[src/rtl/cmul_pkg.sv]
// Shared widths, FSM state type, saturation constants and MAC latency for the
// complex-multiply MAC sequencer.
package cmul_pkg;

  localparam int unsigned W_IN         = 18;
  localparam int unsigned W_PROD       = 36;
  localparam int unsigned W_ACC        = 48;
  localparam int unsigned CMUL_MAC_LAT = 2;

  localparam logic signed [W_IN-1:0] S18_MAX = 18'sh1FFFF;  // +131071
  localparam logic signed [W_IN-1:0] S18_MIN = 18'sh20000;  // -131072

  typedef enum logic [2:0] {
    ST_IDLE,
    ST_P0,
    ST_P1,
    ST_P2,
    ST_P3
  } cmul_state_e;

  // -(-2^17) is not representable in 18 bits, so it clamps to +2^17-1
  function automatic logic signed [W_IN-1:0] sat_neg(input logic signed [W_IN-1:0] v);
    if (v == S18_MIN) return S18_MAX;
    return -v;
  endfunction

endpackage

[src/rtl/cmul_out_fifo.sv]
// Two-entry synchronous result FIFO with occupancy count; async active-low reset.
module cmul_out_fifo
  import cmul_pkg::*;
#(
  parameter int unsigned W = 2 * W_ACC
) (
  input  logic         clk,
  input  logic         rst_n,
  input  logic         wr_en,
  input  logic [W-1:0] wr_data,
  input  logic         rd_en,
  output logic [W-1:0] rd_data,
  output logic [1:0]   count
);

  logic [W-1:0] mem_q [2];
  logic         wr_ptr_q;
  logic         rd_ptr_q;
  logic [1:0]   count_q;
  logic         wr_do;
  logic         rd_do;

  assign rd_do = rd_en & (count_q != 2'd0);
  assign wr_do = wr_en & ((count_q != 2'd2) | rd_do);

  always_ff @(posedge clk or negedge rst_n) begin
    if (!rst_n) begin
      mem_q[0] <= '0;
      mem_q[1] <= '0;
      wr_ptr_q <= 1'b0;
      rd_ptr_q <= 1'b0;
      count_q  <= '0;
    end else begin
      if (wr_do) begin
        mem_q[wr_ptr_q] <= wr_data;
        wr_ptr_q        <= ~wr_ptr_q;
      end
      if (rd_do) rd_ptr_q <= ~rd_ptr_q;
      count_q <= count_q + {1'b0, wr_do} - {1'b0, rd_do};
    end
  end

  assign rd_data = mem_q[rd_ptr_q];
  assign count   = count_q;

endmodule

[src/rtl/cmul_mac_sequencer.sv]
// Schedules one complex multiply (a+jb)(c+jd) as four real products on a shared MAC.
// Optional round-half-up addend enabled by defining CMUL_ROUND_EN.
module cmul_mac_sequencer
  import cmul_pkg::*;
#(
  parameter int unsigned RND_SHIFT = 17,
  parameter int unsigned MAC_LAT   = CMUL_MAC_LAT
) (
  input  logic                    clk,
  input  logic                    rst_n,
  input  logic                    i_valid,
  output logic                    o_in_ready,
  input  logic signed [W_IN-1:0]  i_s18_re,
  input  logic signed [W_IN-1:0]  i_s18_im,
  input  logic signed [W_IN-1:0]  i_s18_wre,
  input  logic signed [W_IN-1:0]  i_s18_wim,
  output logic                    o_valid,
  input  logic                    i_out_ready,
  output logic signed [W_ACC-1:0] o_s48_re,
  output logic signed [W_ACC-1:0] o_s48_im,
  output logic                    o_sat,
  output logic                    o_sel,
  output logic signed [W_IN-1:0]  o_s18_X,
  output logic signed [W_IN-1:0]  o_s18_Y,
  output logic signed [W_ACC-1:0] o_s48_C,
  input  logic signed [W_ACC-1:0] i_s48_XY_plus_C
);

  localparam int unsigned TAG_RE = MAC_LAT;
  localparam int unsigned TAG_IM = MAC_LAT + 2;

  if (MAC_LAT != CMUL_MAC_LAT) begin : g_bad_mac_lat
    $error("cmul_mac_sequencer: MAC_LAT must be %0d", CMUL_MAC_LAT);
  end
  if (RND_SHIFT < 1 || RND_SHIFT > 46) begin : g_bad_rnd_shift
    $error("cmul_mac_sequencer: RND_SHIFT out of range 1..46");
  end
  if (W_ACC < W_PROD) begin : g_bad_acc_width
    $error("cmul_mac_sequencer: accumulator narrower than product");
  end

  cmul_state_e             state_q, state_d;
  logic signed [W_IN-1:0]  a_q, b_q, nb_q, c_q, d_q;
  logic                    sel_q;
  logic                    sat_q;
  logic                    rdy_en_q;
  logic [TAG_IM:0]         tag_q;
  logic signed [W_ACC-1:0] re_q;
  logic [1:0]              in_flight_q;
  logic [1:0]              fifo_count;
  logic [2*W_ACC-1:0]      fifo_rdata;
  logic                    accept;
  logic                    pop;
  logic                    fifo_wr;
  logic [2:0]              occ;

  assign o_valid = (fifo_count != 2'd0);
  assign pop     = o_valid & i_out_ready;
  assign occ     = {1'b0, in_flight_q} + {1'b0, fifo_count} - {2'b0, pop};
  // rdy_en_q holds ready low until the first clock after reset release
  assign o_in_ready = rdy_en_q & ((state_q == ST_IDLE) | (state_q == ST_P3)) & (occ < 3'd2);
  assign accept  = i_valid & o_in_ready;
  assign fifo_wr = tag_q[TAG_IM];

  always_comb begin
    state_d = state_q;
    case (state_q)
      ST_IDLE: if (accept) state_d = ST_P0;
      ST_P0:   state_d = ST_P1;
      ST_P1:   state_d = ST_P2;
      ST_P2:   state_d = ST_P3;
      ST_P3:   state_d = accept ? ST_P0 : ST_IDLE;
      default: state_d = ST_IDLE;
    endcase
  end

  always_comb begin
    o_s18_X = '0;
    o_s18_Y = '0;
    case (state_q)
      ST_P0: begin o_s18_X = a_q;  o_s18_Y = c_q; end
      ST_P1: begin o_s18_X = nb_q; o_s18_Y = d_q; end
      ST_P2: begin o_s18_X = a_q;  o_s18_Y = d_q; end
      ST_P3: begin o_s18_X = b_q;  o_s18_Y = c_q; end
      default: ;
    endcase
  end

  // tag bit k is set k+1 cycles after a P0 issue; results are picked off by age, not state
  always_ff @(posedge clk or negedge rst_n) begin
    if (!rst_n) begin
      state_q     <= ST_IDLE;
      a_q         <= '0;
      b_q         <= '0;
      nb_q        <= '0;
      c_q         <= '0;
      d_q         <= '0;
      sel_q       <= 1'b0;
      sat_q       <= 1'b0;
      rdy_en_q    <= 1'b0;
      tag_q       <= '0;
      re_q        <= '0;
      in_flight_q <= '0;
    end else begin
      state_q     <= state_d;
      rdy_en_q    <= 1'b1;
      sel_q       <= (state_q == ST_P0) | (state_q == ST_P2);
      tag_q       <= {tag_q[TAG_IM-1:0], state_q == ST_P0};
      in_flight_q <= in_flight_q + {1'b0, accept} - {1'b0, fifo_wr};
      if (tag_q[TAG_RE]) re_q <= i_s48_XY_plus_C;
      if (accept) begin
        a_q  <= i_s18_re;
        b_q  <= i_s18_im;
        nb_q <= sat_neg(i_s18_im);
        c_q  <= i_s18_wre;
        d_q  <= i_s18_wim;
        if (i_s18_im == S18_MIN) sat_q <= 1'b1;
      end
    end
  end

  assign o_sel = sel_q;
  assign o_sat = sat_q;

`ifdef CMUL_ROUND_EN
  localparam logic [W_ACC-1:0] RND_C = {{(W_ACC-1){1'b0}}, 1'b1} << (RND_SHIFT - 1);
  assign o_s48_C = sel_q ? RND_C : '0;
`else
  assign o_s48_C = '0;
`endif

  cmul_out_fifo #(
    .W (2 * W_ACC)
  ) u_out_fifo (
    .clk     (clk),
    .rst_n   (rst_n),
    .wr_en   (fifo_wr),
    .wr_data ({re_q, i_s48_XY_plus_C}),
    .rd_en   (pop),
    .rd_data (fifo_rdata),
    .count   (fifo_count)
  );

  assign o_s48_re = fifo_rdata[2*W_ACC-1:W_ACC];
  assign o_s48_im = fifo_rdata[W_ACC-1:0];

endmodule

[config.mk]
export PLATFORM = asap7
export DESIGN_NAME = cmul_mac_sequencer
export DESIGN_NICKNAME = d
export VERILOG_FILES = /design/src/rtl/cmul_pkg.sv /design/src/rtl/cmul_out_fifo.sv /design/src/rtl/cmul_mac_sequencer.sv
export SDC_FILE = /design/constraint.sdc
export NUM_CORES = 1
export LEC_CHECK = 0
export BUFFER_PORTS_ARGS = -buffer_cell BUFx4_ASAP7_75t_R
export CAP_MARGIN = 20
export CORE_UTILIZATION = 55
export CORNER = BC
export DETAILED_ROUTE_END_ITERATION = 7
export GPL_TIMING_DRIVEN = 0
export PLACE_DENSITY = 0.78
export SLEW_MARGIN = 20
export SYNTH_ARGS = -nofsm -noshare
export SYNTH_HDL_FRONTEND = slang
export SYNTH_SLANG_ARGS = --single-unit
[constraint.sdc]
# times in ps, capacitances in fF
create_clock -name clk -period 420 [get_ports clk]
set_input_delay 126 -clock clk [delete_from_list [all_inputs] [get_ports clk]]
set_output_delay 126 -clock clk [all_outputs]
set_load 5 [all_outputs]
==> results by group, run 1 <==
Setup path
  • Reg2Reg Depth: 8
  • Source of the worst register-to-register timing path: in_flight_q[0]
  • Arrival time of data at the critical path endpoint: 281 ps
  • Setup slack on the worst flop-to-flop path: 172 ps
  • WS Path Type: flip-flop to output pin
  • Required time at the endpoint of the critical path: 294 ps
  • Cell chain of the critical path: INVx1, NAND2x2, BUFx2, OAI22x1, BUFx4
  • Worst r2r dst: c_q[9]
  • Largest driver fanout on the critical path: 10
  • Critical path endpoint category: output pin
  • Largest stage delay on the critical path: 58 ps
  • Crit-path slowest cell: DFFASRHQNx1
  • Critical Path Start Type: flip-flop

Placed design
  • Final weighted congestion in routability-driven placement: 0.568
  • Place WS: 69.2 ps
  • Half-perimeter wire length after detailed placement: 4240 µm
  • Number of buffers inserted by port buffering: 259

Floorplan
  • Std-Cell Rows: 77
  • # IOs: 308
  • Initial Util: 0.560
  • Area of the die: 534 µm²
  • Area of the core: 438 µm²
  • Die height: 23.1 µm
  • Die width: 23.1 µm

Power
  • Switching pwr: 3.05 mW
  • Flop pwr share: 0.347
  • PD cells: 25000 nW/µm²
  • Peak supply drop: 10.7 mV
  • Cell Int Power: 4.59 mW
  • Switching power share of the total: 0.399
  • Share of total power in combinational logic: 0.521
  • Leakage power: 148 nW
  • Clock share of power: 0.132

Cells and area
  • Number of fillers in the final layout: 2307
  • Footprint of the multi-input gates: 95.8 µm²
  • Antenna diode instance count: 0
  • Number of nets in the finished design: 2442
  • Synthesis-to-finish area growth: 24.5%
  • Fraction of layout instances using a drive strength above 1: 0.298
  • Reg area: 132 µm²

Timing
  • Pins Over Slew Limit: 0
  • Final setup TNS: 0 ps
  • Fmax: 2460 MHz
  • Ratio of final minimum period to clock period: 0.969
  • Worst slew pin tran: 244 ps
  • Final setup violation count: 0
  • Worst Clk Skew: 4.87 ps
  • Final Hold Violating Endpoints: 0
  • Fin worst setup slack: 13.2 ps
  • Relative max-transition margin: 0.238
  • Setup repair after global routing missed its margin: no
  • Period minus WS final: 407 ps

Clocking
  • TritonCTS clock tree: done
  • Clock Path Buffers: 3
  • Clock transition at path regs: 12 ps
  • Root buffer cell: BUFx4
  • Clk sinks: 347
  • Number of H-tree branching levels: 2
  • Number of clock buffers inserted by TritonCTS: 40
  • Clock latency at the later pin of the worst-skew pair: 75 ps

Detailed routing
  • Count of TritonRoute iterations in the first routing pass: 4
  • Via count normalized by instance count: 7.03
  • DRC marker count from the first detailed-route iteration: 357
  • Detail Route Antenna Nets: 0
  • Drt drc: 0
  • Via count: 17600
  • Wire length per cell: 2.27 µm
  • Total length of routed wires: 5680 µm

Global route
  • Pin count of the biggest net entering global routing: 116
  • Global-route wire length before repair: 8780 µm
  • GR Overflow Total: 0
  • Number of global-route vias before repair: 16400
  • All-layer global routing usage: 0.128

Worst hold path
  • Hold Path Cell Cnt: 1
  • Hold worst-path end: tag_q[2]
  • Hold path startpoint: tag_q[1]
  • Hold crit path type: flip-flop to flip-flop

Synthesis
  • Number of distinct standard cells referenced by the synthesized netlist: 29
  • Mean post-synth cell area: 0.152 µm²
  • Most frequent cells after synthesis: DFFASRHQNx1 (347), NAND2x1 (204), AO21x1 (170), BUFx2 (159), OA21x2 (149)
  • Number of cells produced by synthesis: 1614
  • Count of yosys warnings during synthesis: 1
  • Post-synthesis cell type with the largest combined area: DFFASRHQNx1
  • Sequential-to-total area share from yosys stat: 0.537
  • Netlist area before placement: 245 µm²
  • Flip-flop and latch count after synthesis: 347
  • Area share of the largest cell type after synthesis: 0.537
  • Cell with the most instances after synthesis: DFFASRHQNx1
  • Synth Flop Type: DFFASRHQNx1
  • Top area cells in the synthesized netlist: DFFASRHQNx1 (54%), NAND2x1 (7.3%), OA21x2 (6.2%)
  • Async set-or-reset flop fraction in the synthesized netlist: 1.00

Flow run
  • Max-capacitance violation count: 0

Outcome
  • Result of the run: finished clean
[cell usage in the layout (no fill, tap or decap), types with 15 or more instances in the layout]
master	synthesis	routed
AOI22x1	15	15
AO22x1	18	18
OA21x2	149	149
DFFASRHQNx1	347	347
OAI21x1	56	56
AND2x2	23	23
NAND2x1	204	202
AO21x1	170	170
TIEHIx1	1	348
AOI21x1	51	51
INVx1	132	132
XNOR2x2	16	16
OAI22x1	37	37
TIELOx1	1	48
NOR2x1	104	104
BUFx4	0	263
AND3x1	102	101
BUFx2	159	175
BUFx8	0	43
[power groups by stage]
stage                     Sequential (mW)  Clock (mW)  Combinational, mW
final                                2.65        1.01               3.98
after global routing                 2.68        1.06               4.14
after CTS                            2.65        1.02               3.98
after detailed placement             2.67           0               3.96
after global placement               2.68           0               3.92
after floorplan                      2.62           0               2.93
[state kept, by name (all words and copies together), names as in the netlist]
signal	flops
c_q	18
rdy_en_q	1
re_q	48
u_out_fifo.wr_ptr_q	1
u_out_fifo.mem_q	192
state_q	3
b_q	18
a_q	18
o_sat	1
u_out_fifo.rd_ptr_q	1
d_q	18
o_sel	1
in_flight_q	2
u_out_fifo.count	2
nb_q	18
tag_q	5
[layout make-up]
cell class / instances / share of cell area
clock buffer: 68 / 0.0321
tie: 396 / 0.0567
inverter: 132 / 0.0189
tap: 154 / 0.0147
sequential: 347 / 0.431
clock inverter: 2 / 0.000478
timing repair buffer: 268 / 0.0926
buffer: 162 / 0.0397
multi-input combinational: 971 / 0.314
[metal layers]
metal / share of wire / routed length, µm / track usage / up-vias
M7: 0 / 0 / 0 / -
M6: 0 / 0 / 0 / 0
M5: 0.044 / 250 / 0.0369 / 2
M4: 0.14 / 814 / 0.0468 / 272
M3: 0.49 / 2790 / 0.259 / 1401
M2: 0.32 / 1830 / 0.288 / 9623
M1: - / - / - / 6286
[per-stage QoR]
step,cell area [µm²],hold WS (ps),cells,util,power [mW]
final,305,29.5,2500,0.697,7.65
after global routing,305,30.2,2500,0.697,7.88
after CTS,305,29.7,2494,0.696,7.64
after detailed placement,295,31.3,2424,0.673,6.63
after global placement,293,31.1,2421,0.670,6.60
after floorplan,262,30.8,2008,-,5.55
[logic make-up after synthesis]
group | after synthesis | share of synthesized area
AO/OA/AOI/OAI | 498 | 0.216
AND/OR/NAND/NOR | 457 | 0.164
flip-flops | 347 | 0.537
buffers and inverters | 294 | 0.0729
XOR/XNOR | 16 | 0.0105
other | 2 | 0.000357
[worst max-delay path by stage]
stage,start,to,slack [ps]
finish,state_q[1],o_s18_Y[11],13
global route,state_q[1],o_s18_Y[10],1
CTS,state_q[0],o_s18_Y[8],5
detailed placement,state_q[1],o_s18_X[12],69
global placement,rst_n,u_out_fifo.mem_q[80],33
floorplan,state_q[1],o_s18_X[10],103
[what timing repair did]
action / CTS / global route
setup buffers: 0 / 6
pin swaps: 2 / 2
hold buffers: 0 / 0
gates resized for setup: 4 / 1
endpoints found under the setup margin: 18 / 19
[worst max-delay path, delay by kind of cell (launching register included)]
family / cells / cell delay, ps
buffers and inverters: 3 / 92
AND/OR/NAND/NOR: 1 / 34
flip-flops: 1 / 58
AO/OA/AOI/OAI: 1 / 16
(Power assumes the default switching activity.)
==> run 2, diff against run 1 <==
MAX_ROUTING_LAYER = M5   (was unset)
==> run 2 against run 1 <==
Compared with the run above: sequential power about the same; clock skew about the same; largest cell class unchanged; largest power group unchanged; global-route usage increased by 3.9 points; hold slack got worse by 0.089 ps.
==> results by group, run 2 (synthesis gave the netlist of run 1 again) <==
Outcome
  • Result of the run: finished clean (unchanged)

Setup path
  • WS Path Type: flip-flop to output pin (unchanged)
  • Cell chain of the critical path: INVx1, NAND2x2, BUFx2, OAI22x1, BUFx4 (unchanged)
  • Crit-path slowest cell: DFFASRHQNx1 (unchanged)
  • Largest stage delay on the critical path: 59 ps (was 58 ps)
  • Required time at the endpoint of the critical path: 294 ps (about the same)
  • Critical path endpoint category: output pin (unchanged)
  • Arrival time of data at the critical path endpoint: 282 ps (was 281 ps)
  • Source of the worst register-to-register timing path: in_flight_q[0] (unchanged)
  • Reg2Reg Depth: 8 (unchanged)
  • Critical Path Start Type: flip-flop (unchanged)
  • Setup slack on the worst flop-to-flop path: 172 ps (about the same)
  • Largest driver fanout on the critical path: 10 (unchanged)
  • Worst r2r dst: c_q[9] (unchanged)

Timing
  • Final setup TNS: 0 ps (unchanged)
  • Setup repair after global routing missed its margin: no (unchanged)
  • Relative max-transition margin: 0.202 (was 0.238)
  • Ratio of final minimum period to clock period: 0.970 (was 0.969)
  • Worst slew pin tran: 255 ps (was 244 ps)
  • Worst Clk Skew: 4.82 ps (was 4.87 ps)
  • Period minus WS final: 408 ps (was 407 ps)
  • Fin worst setup slack: 12.4 ps (was 13.2 ps)
  • Final setup violation count: 0 (unchanged)
  • Pins Over Slew Limit: 0 (unchanged)
  • Fmax: 2450 MHz (was 2460 MHz)
  • Final Hold Violating Endpoints: 0 (unchanged)

Clocking
  • Clk sinks: 347 (unchanged)
  • Clock latency at the later pin of the worst-skew pair: 75 ps (about the same)
  • Clock Path Buffers: 3 (unchanged)
  • TritonCTS clock tree: done (unchanged)
  • Root buffer cell: BUFx4 (unchanged)
  • Clock transition at path regs: 12 ps (about the same)
  • Number of H-tree branching levels: 2 (unchanged)
  • Number of clock buffers inserted by TritonCTS: 40 (unchanged)

Global route
  • Global-route wire length before repair: 8790 µm (was 8780 µm)
  • Pin count of the biggest net entering global routing: 116 (unchanged)
  • GR Overflow Total: 0 (unchanged)
  • Number of global-route vias before repair: 16400 (about the same)
  • All-layer global routing usage: 0.167 (was 0.128)

Worst hold path
  • Hold worst-path end: tag_q[2] (unchanged)
  • Hold path startpoint: tag_q[1] (unchanged)
  • Hold Path Cell Cnt: 1 (unchanged)
  • Hold crit path type: flip-flop to flip-flop (unchanged)

Placed design
  • Number of buffers inserted by port buffering: 259 (unchanged)
  • Half-perimeter wire length after detailed placement: 4240 µm (unchanged)
  • Place WS: 69.1 ps (was 69.2 ps)
  • Final weighted congestion in routability-driven placement: 0.609 (was 0.568)

Power
  • Leakage power: 148 nW (unchanged)
  • Peak supply drop: 10.6 mV (was 10.7 mV)
  • PD cells: 25000 nW/µm² (about the same)
  • Overall power of the completed layout: 7.65 mW (about the same)

Cells and area
  • Antenna diode instance count: 0 (unchanged)
  • Leading cell type in the layout, fill and taps excluded: TIEHIx1 (unchanged)
  • Biggest register: u_out_fifo.mem_q (unchanged)
  • Registers with the most flip-flops: u_out_fifo.mem_q (192), re_q (48) (unchanged)
  • Synthesis-to-finish area growth: 24.5% (unchanged)
  • Max FFs per register: 192 (unchanged)
  • Number of nets in the finished design: 2442 (unchanged)
  • Fraction of layout instances using a drive strength above 1: 0.298 (unchanged)
  • Number of fillers in the final layout: 2307 (unchanged)
  • Most frequent cells in the layout: TIEHIx1 (348), DFFASRHQNx1 (347), BUFx4 (263), NAND2x1 (202), BUFx2 (175) (unchanged)

Detailed routing
  • Total M3 wirelength after detailed routing: 2790 µm (about the same)
  • Drt drc: 0 (unchanged)
  • Length of routed M4 wiring: 763 µm (was 814 µm)
  • Detailed-routing wirelength on M2: 1880 µm (was 1830 µm)
  • Total length of routed wires: 5680 µm (about the same)
  • Detail Route Antenna Nets: 0 (unchanged)
  • Count of TritonRoute iterations in the first routing pass: 4 (unchanged)
  • Wire length per cell: 2.27 µm (about the same)
  • Highest metal layer with signal wires: M5
  • Via count normalized by instance count: 7.01 (was 7.03)
  • DRC marker count from the first detailed-route iteration: 406 (was 357)
  • Via count: 17500 (was 17600)

Floorplan
  • Initial Util: 0.560 (unchanged)
  • Area of the core: 438 µm² (unchanged)
  • Area of the die: 534 µm² (unchanged)
  • Die width: 23.1 µm (unchanged)
  • # IOs: 308 (unchanged)
  • Std-Cell Rows: 77 (unchanged)
  • Die height: 23.1 µm (unchanged)

Flow run
  • Max-capacitance violation count: 0 (unchanged)
[run 2: layout make-up]
cell class	instances	area (µm²)	area share
sequential	347	132	0.431
timing repair buffer	268	28.3	0.0926
buffer	162	12.1	0.0397
inverter	132	5.77	0.0189
multi-input combinational	971	95.8	0.314
clock inverter	2	0.146	0.000478
tie	396	17.3	0.0567
clock buffer	68	9.81	0.0321
tap	154	4.49	0.0147
[run 2: worst max-delay path: cells and delay by family (launching register included)]
kind / cells / cell delay, ps
AND/OR/NAND/NOR: 1 / 34
buffers and inverters: 3 / 92
AO/OA/AOI/OAI: 1 / 16
flip-flops: 1 / 59
[run 2: metrics by stage]
step                std cells   util  hold slack, ps  area (µm²)
CTS                      2494  0.696            29.7         305
detailed placement       2424  0.673            31.3         295
global route             2500  0.697            30.2         305
global placement         2421  0.670            31.1         293
finish                   2500  0.697            29.4         305
floorplan                2008      -            30.8         262
[run 2: worst max-delay path by stage]
stage / start / endpoint / depth (start not counted)
floorplan: state_q[1] / o_s18_X[10] / 5
global placement: rst_n / u_out_fifo.mem_q[80] / 1
detailed placement: state_q[1] / o_s18_X[12] / 6
CTS: state_q[0] / o_s18_Y[8] / 7
global route: state_q[1] / o_s18_Y[10] / 5
finish: state_q[1] / o_s18_Y[10] / 5
[run 2: per-layer routing]
metal,up-vias,track usage
M1,6286,-
M2,9612,0.292
M3,1368,0.259
M4,257,0.0442
M5,0,0.0362
M6,0,-
M7,-,-
[run 2: report_power, final]
group,internal (mW),switching (mW)
logic,1.84,2.14
clock network,0.577,0.435
registers,2.18,0.472
total,4.59,3.05
[run 2: what timing repair did]
item	CTS	global route
setup buffers	0	6
pin swaps	2	2
gates resized for setup	4	1
setup endpoints to repair	18	19
hold buffers	0	0
==> run 3, diff against run 2 <==
CORE_MARGIN = 1.5   (was unset)
==> run 3 against run 2 <==
Compared with the run above: sequential share of layout area is 0.064 points lower; final cell count unchanged; first-iteration DRC count rose by 2.7%; sequential cell count unchanged; wire length up 4.5%; register-to-register slack improved by 5 ps; clock power about the same; critical endpoint is now o_s18_X[15]; highest routed layer unchanged.
==> results by group, run 3 (synthesis gave the netlist of run 1 again) <==
Global route
  • Global-route wire length before repair: 9130 µm (was 8790 µm)
  • GR Overflow Total: 0 (unchanged)
  • Pin count of the biggest net entering global routing: 111 (was 116)
  • Number of global-route vias before repair: 16600 (was 16400)
  • All-layer global routing usage: 0.158 (was 0.167)

Detailed routing
  • DRC marker count from the first detailed-route iteration: 417 (was 406)
  • Detail Route Antenna Nets: 0 (unchanged)
  • Total M3 wirelength after detailed routing: 2850 µm (was 2790 µm)
  • Count of TritonRoute iterations in the first routing pass: 4 (unchanged)
  • Via count: 17600 (was 17500)
  • Length of routed M4 wiring: 863 µm (was 763 µm)
  • Wire length per cell: 2.37 µm (was 2.27 µm)
  • Highest metal layer with signal wires: M5 (unchanged)
  • Drt drc: 0 (unchanged)
  • Detailed-routing wirelength on M2: 1880 µm (about the same)
  • Total length of routed wires: 5930 µm (was 5680 µm)
  • Via count normalized by instance count: 7.05 (was 7.01)

Timing
  • Final setup violation count: 0 (unchanged)
  • Fin worst setup slack: 12.6 ps (was 12.4 ps)
  • Worst slew pin tran: 179 ps (was 255 ps)
  • Worst Clk Skew: 5.31 ps (was 4.82 ps)
  • Fmax: 2450 MHz (about the same)
  • Pins Over Slew Limit: 0 (unchanged)
  • Setup repair after global routing missed its margin: no (unchanged)
  • Final setup TNS: 0 ps (unchanged)
  • Period minus WS final: 407 ps (was 408 ps)
  • Ratio of final minimum period to clock period: 0.970 (about the same)
  • Final Hold Violating Endpoints: 0 (unchanged)
  • Relative max-transition margin: 0.441 (was 0.202)

Setup path
  • Required time at the endpoint of the critical path: 294 ps (about the same)
  • Largest driver fanout on the critical path: 10 (unchanged)
  • Source of the worst register-to-register timing path: in_flight_q[0] (unchanged)
  • Arrival time of data at the critical path endpoint: 281 ps (was 282 ps)
  • Worst r2r dst: c_q[16] (was c_q[9])
  • Setup slack on the worst flop-to-flop path: 177 ps (was 172 ps)
  • Critical path endpoint category: output pin (unchanged)
  • Critical Path Start Type: flip-flop (unchanged)
  • Reg2Reg Depth: 8 (unchanged)
  • Critical Path Source: state_q[0] (was state_q[1])
  • WS Path Type: flip-flop to output pin (unchanged)

Clocking
  • Root buffer cell: BUFx4 (unchanged)
  • Clock transition at path regs: 11 ps (was 12 ps)
  • TritonCTS clock tree: done (unchanged)
  • Clk sinks: 347 (unchanged)
  • Clock Path Buffers: 3 (unchanged)
  • Clock latency at the later pin of the worst-skew pair: 75 ps (about the same)
  • Number of clock buffers inserted by TritonCTS: 41 (was 40)
  • Number of H-tree branching levels: 2 (unchanged)

Worst hold path
  • Hold path startpoint: tag_q[1] (unchanged)
  • Hold Path Cell Cnt: 1 (unchanged)
  • Hold worst-path end: tag_q[2] (unchanged)
  • Hold crit path type: flip-flop to flip-flop (unchanged)

Cells and area
  • Leading cell type in the layout, fill and taps excluded: TIEHIx1 (unchanged)
  • Synthesis-to-finish area growth: 24.7% (was 24.5%)
  • Number of fillers in the final layout: 2294 (was 2307)
  • Post-route cell area: 306 µm² (was 305 µm²)
  • Number of nets in the finished design: 2444 (was 2442)
  • Max FFs per register: 192 (unchanged)
  • Post-Layout Cell Count: 2500 (unchanged)
  • Antenna diode instance count: 0 (unchanged)
  • Biggest register: u_out_fifo.mem_q (unchanged)
  • Registers with the most flip-flops: u_out_fifo.mem_q (192), re_q (48) (unchanged)
  • Fraction of layout instances using a drive strength above 1: 0.298 (unchanged)
  • Most frequent cells in the layout: TIEHIx1 (348), DFFASRHQNx1 (347), BUFx4 (263), NAND2x1 (202) (was TIEHIx1 (348), DFFASRHQNx1 (347), BUFx4 (263), NAND2x1 (202), BUFx2 (175))

Outcome
  • Result of the run: finished clean (unchanged)

Power
  • Flop pwr share: 0.345 (was 0.347)
  • PD cells: 25100 nW/µm² (was 25000 nW/µm²)
  • Clock share of power: 0.135 (was 0.132)
  • Cell Int Power: 4.61 mW (was 4.59 mW)
  • Switching power share of the total: 0.400 (was 0.399)
  • Share of total power in combinational logic: 0.521 (about the same)
  • Peak supply drop: 11.2 mV (was 10.6 mV)
  • Leakage power: 148 nW (about the same)
  • Switching pwr: 3.07 mW (was 3.05 mW)

Flow run
  • Max-capacitance violation count: 0 (unchanged)

Placed design
  • DP Cell Count: 2424 (unchanged)
  • Final weighted congestion in routability-driven placement: 0.643 (was 0.609)
  • Post-place instance area: 295 µm² (about the same)
  • Half-perimeter wire length after detailed placement: 4410 µm (was 4240 µm)
  • Place WS: 67.9 ps (was 69.1 ps)
  • Number of buffers inserted by port buffering: 259 (unchanged)

Floorplan
  • Area of the die: 581 µm² (was 534 µm²)
  • Die height: 24.1 µm (was 23.1 µm)
  • Std-Cell Rows: 77 (unchanged)
  • Area of the core: 438 µm² (unchanged)
  • Initial Util: 0.560 (unchanged)
  • Die width: 24.1 µm (was 23.1 µm)
  • # IOs: 308 (unchanged)
run 3: cell count changes in the layout (fill, tap and decap cells not counted):
cell and delta:
BUFx24 -1, BUFx8 +3, BUFx3 +1, BUFx16f +2, BUFx2 -5
run 3: worst max-delay path by stage:
stage	endpoint	slack, ps
after floorplan	o_s18_X[10]	103
after global placement	u_out_fifo.mem_q[81]	33
after detailed placement	o_s18_X[15]	68
after CTS	o_s18_Y[11]	3
after global routing	o_s18_X[15]	0.8
final	o_s18_X[15]	13
run 3: critical path, stage by stage, from the launching register on:
cell,delay [ps]
DFFASRHQNx1,39
BUFx2,21
BUFx2,34
AND3x2,35
BUFx2,26
AO22x1,24
BUFx4,23
run 3: final cells by class:
type | instances | area, µm² | area share
Sequential cell | 347 | 132 | 0.430
Multi-Input combinational cell | 971 | 95.8 | 0.313
Timing Repair Buffer | 269 | 28.5 | 0.0931
Tie cell | 396 | 17.3 | 0.0567
Buffer | 162 | 12.1 | 0.0397
Clock buffer | 67 | 10.0 | 0.0329
Inverter | 132 | 5.77 | 0.0189
Tap cell | 154 | 4.49 | 0.0147
Clock inverter | 2 | 0.146 | 0.000477
run 3: what timing repair did:
item / CTS / global route
setup endpoints to repair: 19 / 20
setup buffers: 0 / 6
hold buffers: 0 / 0
pin swaps: 1 / 2
resized for setup: 4 / 2
run 3: power groups by stage:
stage | registers [mW] | logic, mW | clock network [mW]
after global routing | 2.68 | 4.16 | 1.08
after floorplan | 2.62 | 2.93 | 0
after CTS | 2.65 | 4.00 | 1.04
after detailed placement | 2.68 | 3.98 | 0
after global placement | 2.68 | 3.94 | 0
final | 2.65 | 4.00 | 1.04
run 3: layer usage:
metal  vias up  GRT usage
M4         244     0.0463
M3        1404      0.241
M2        9683      0.268
M7           -          -
M5           0     0.0443
M6           0          -
M1        6288          -
run 3: metrics by stage:
| stage | utilization | hold WS [ps] | total power [mW] |
|---|---|---|---|
| finish | 0.698 | 29.8 | 7.69 |
| CTS | 0.696 | 29.7 | 7.68 |
| floorplan | - | 30.8 | 5.55 |
| global placement | 0.670 | 31.1 | 6.61 |
| global route | 0.698 | 30.8 | 7.92 |
| detailed placement | 0.673 | 31.6 | 6.65 |
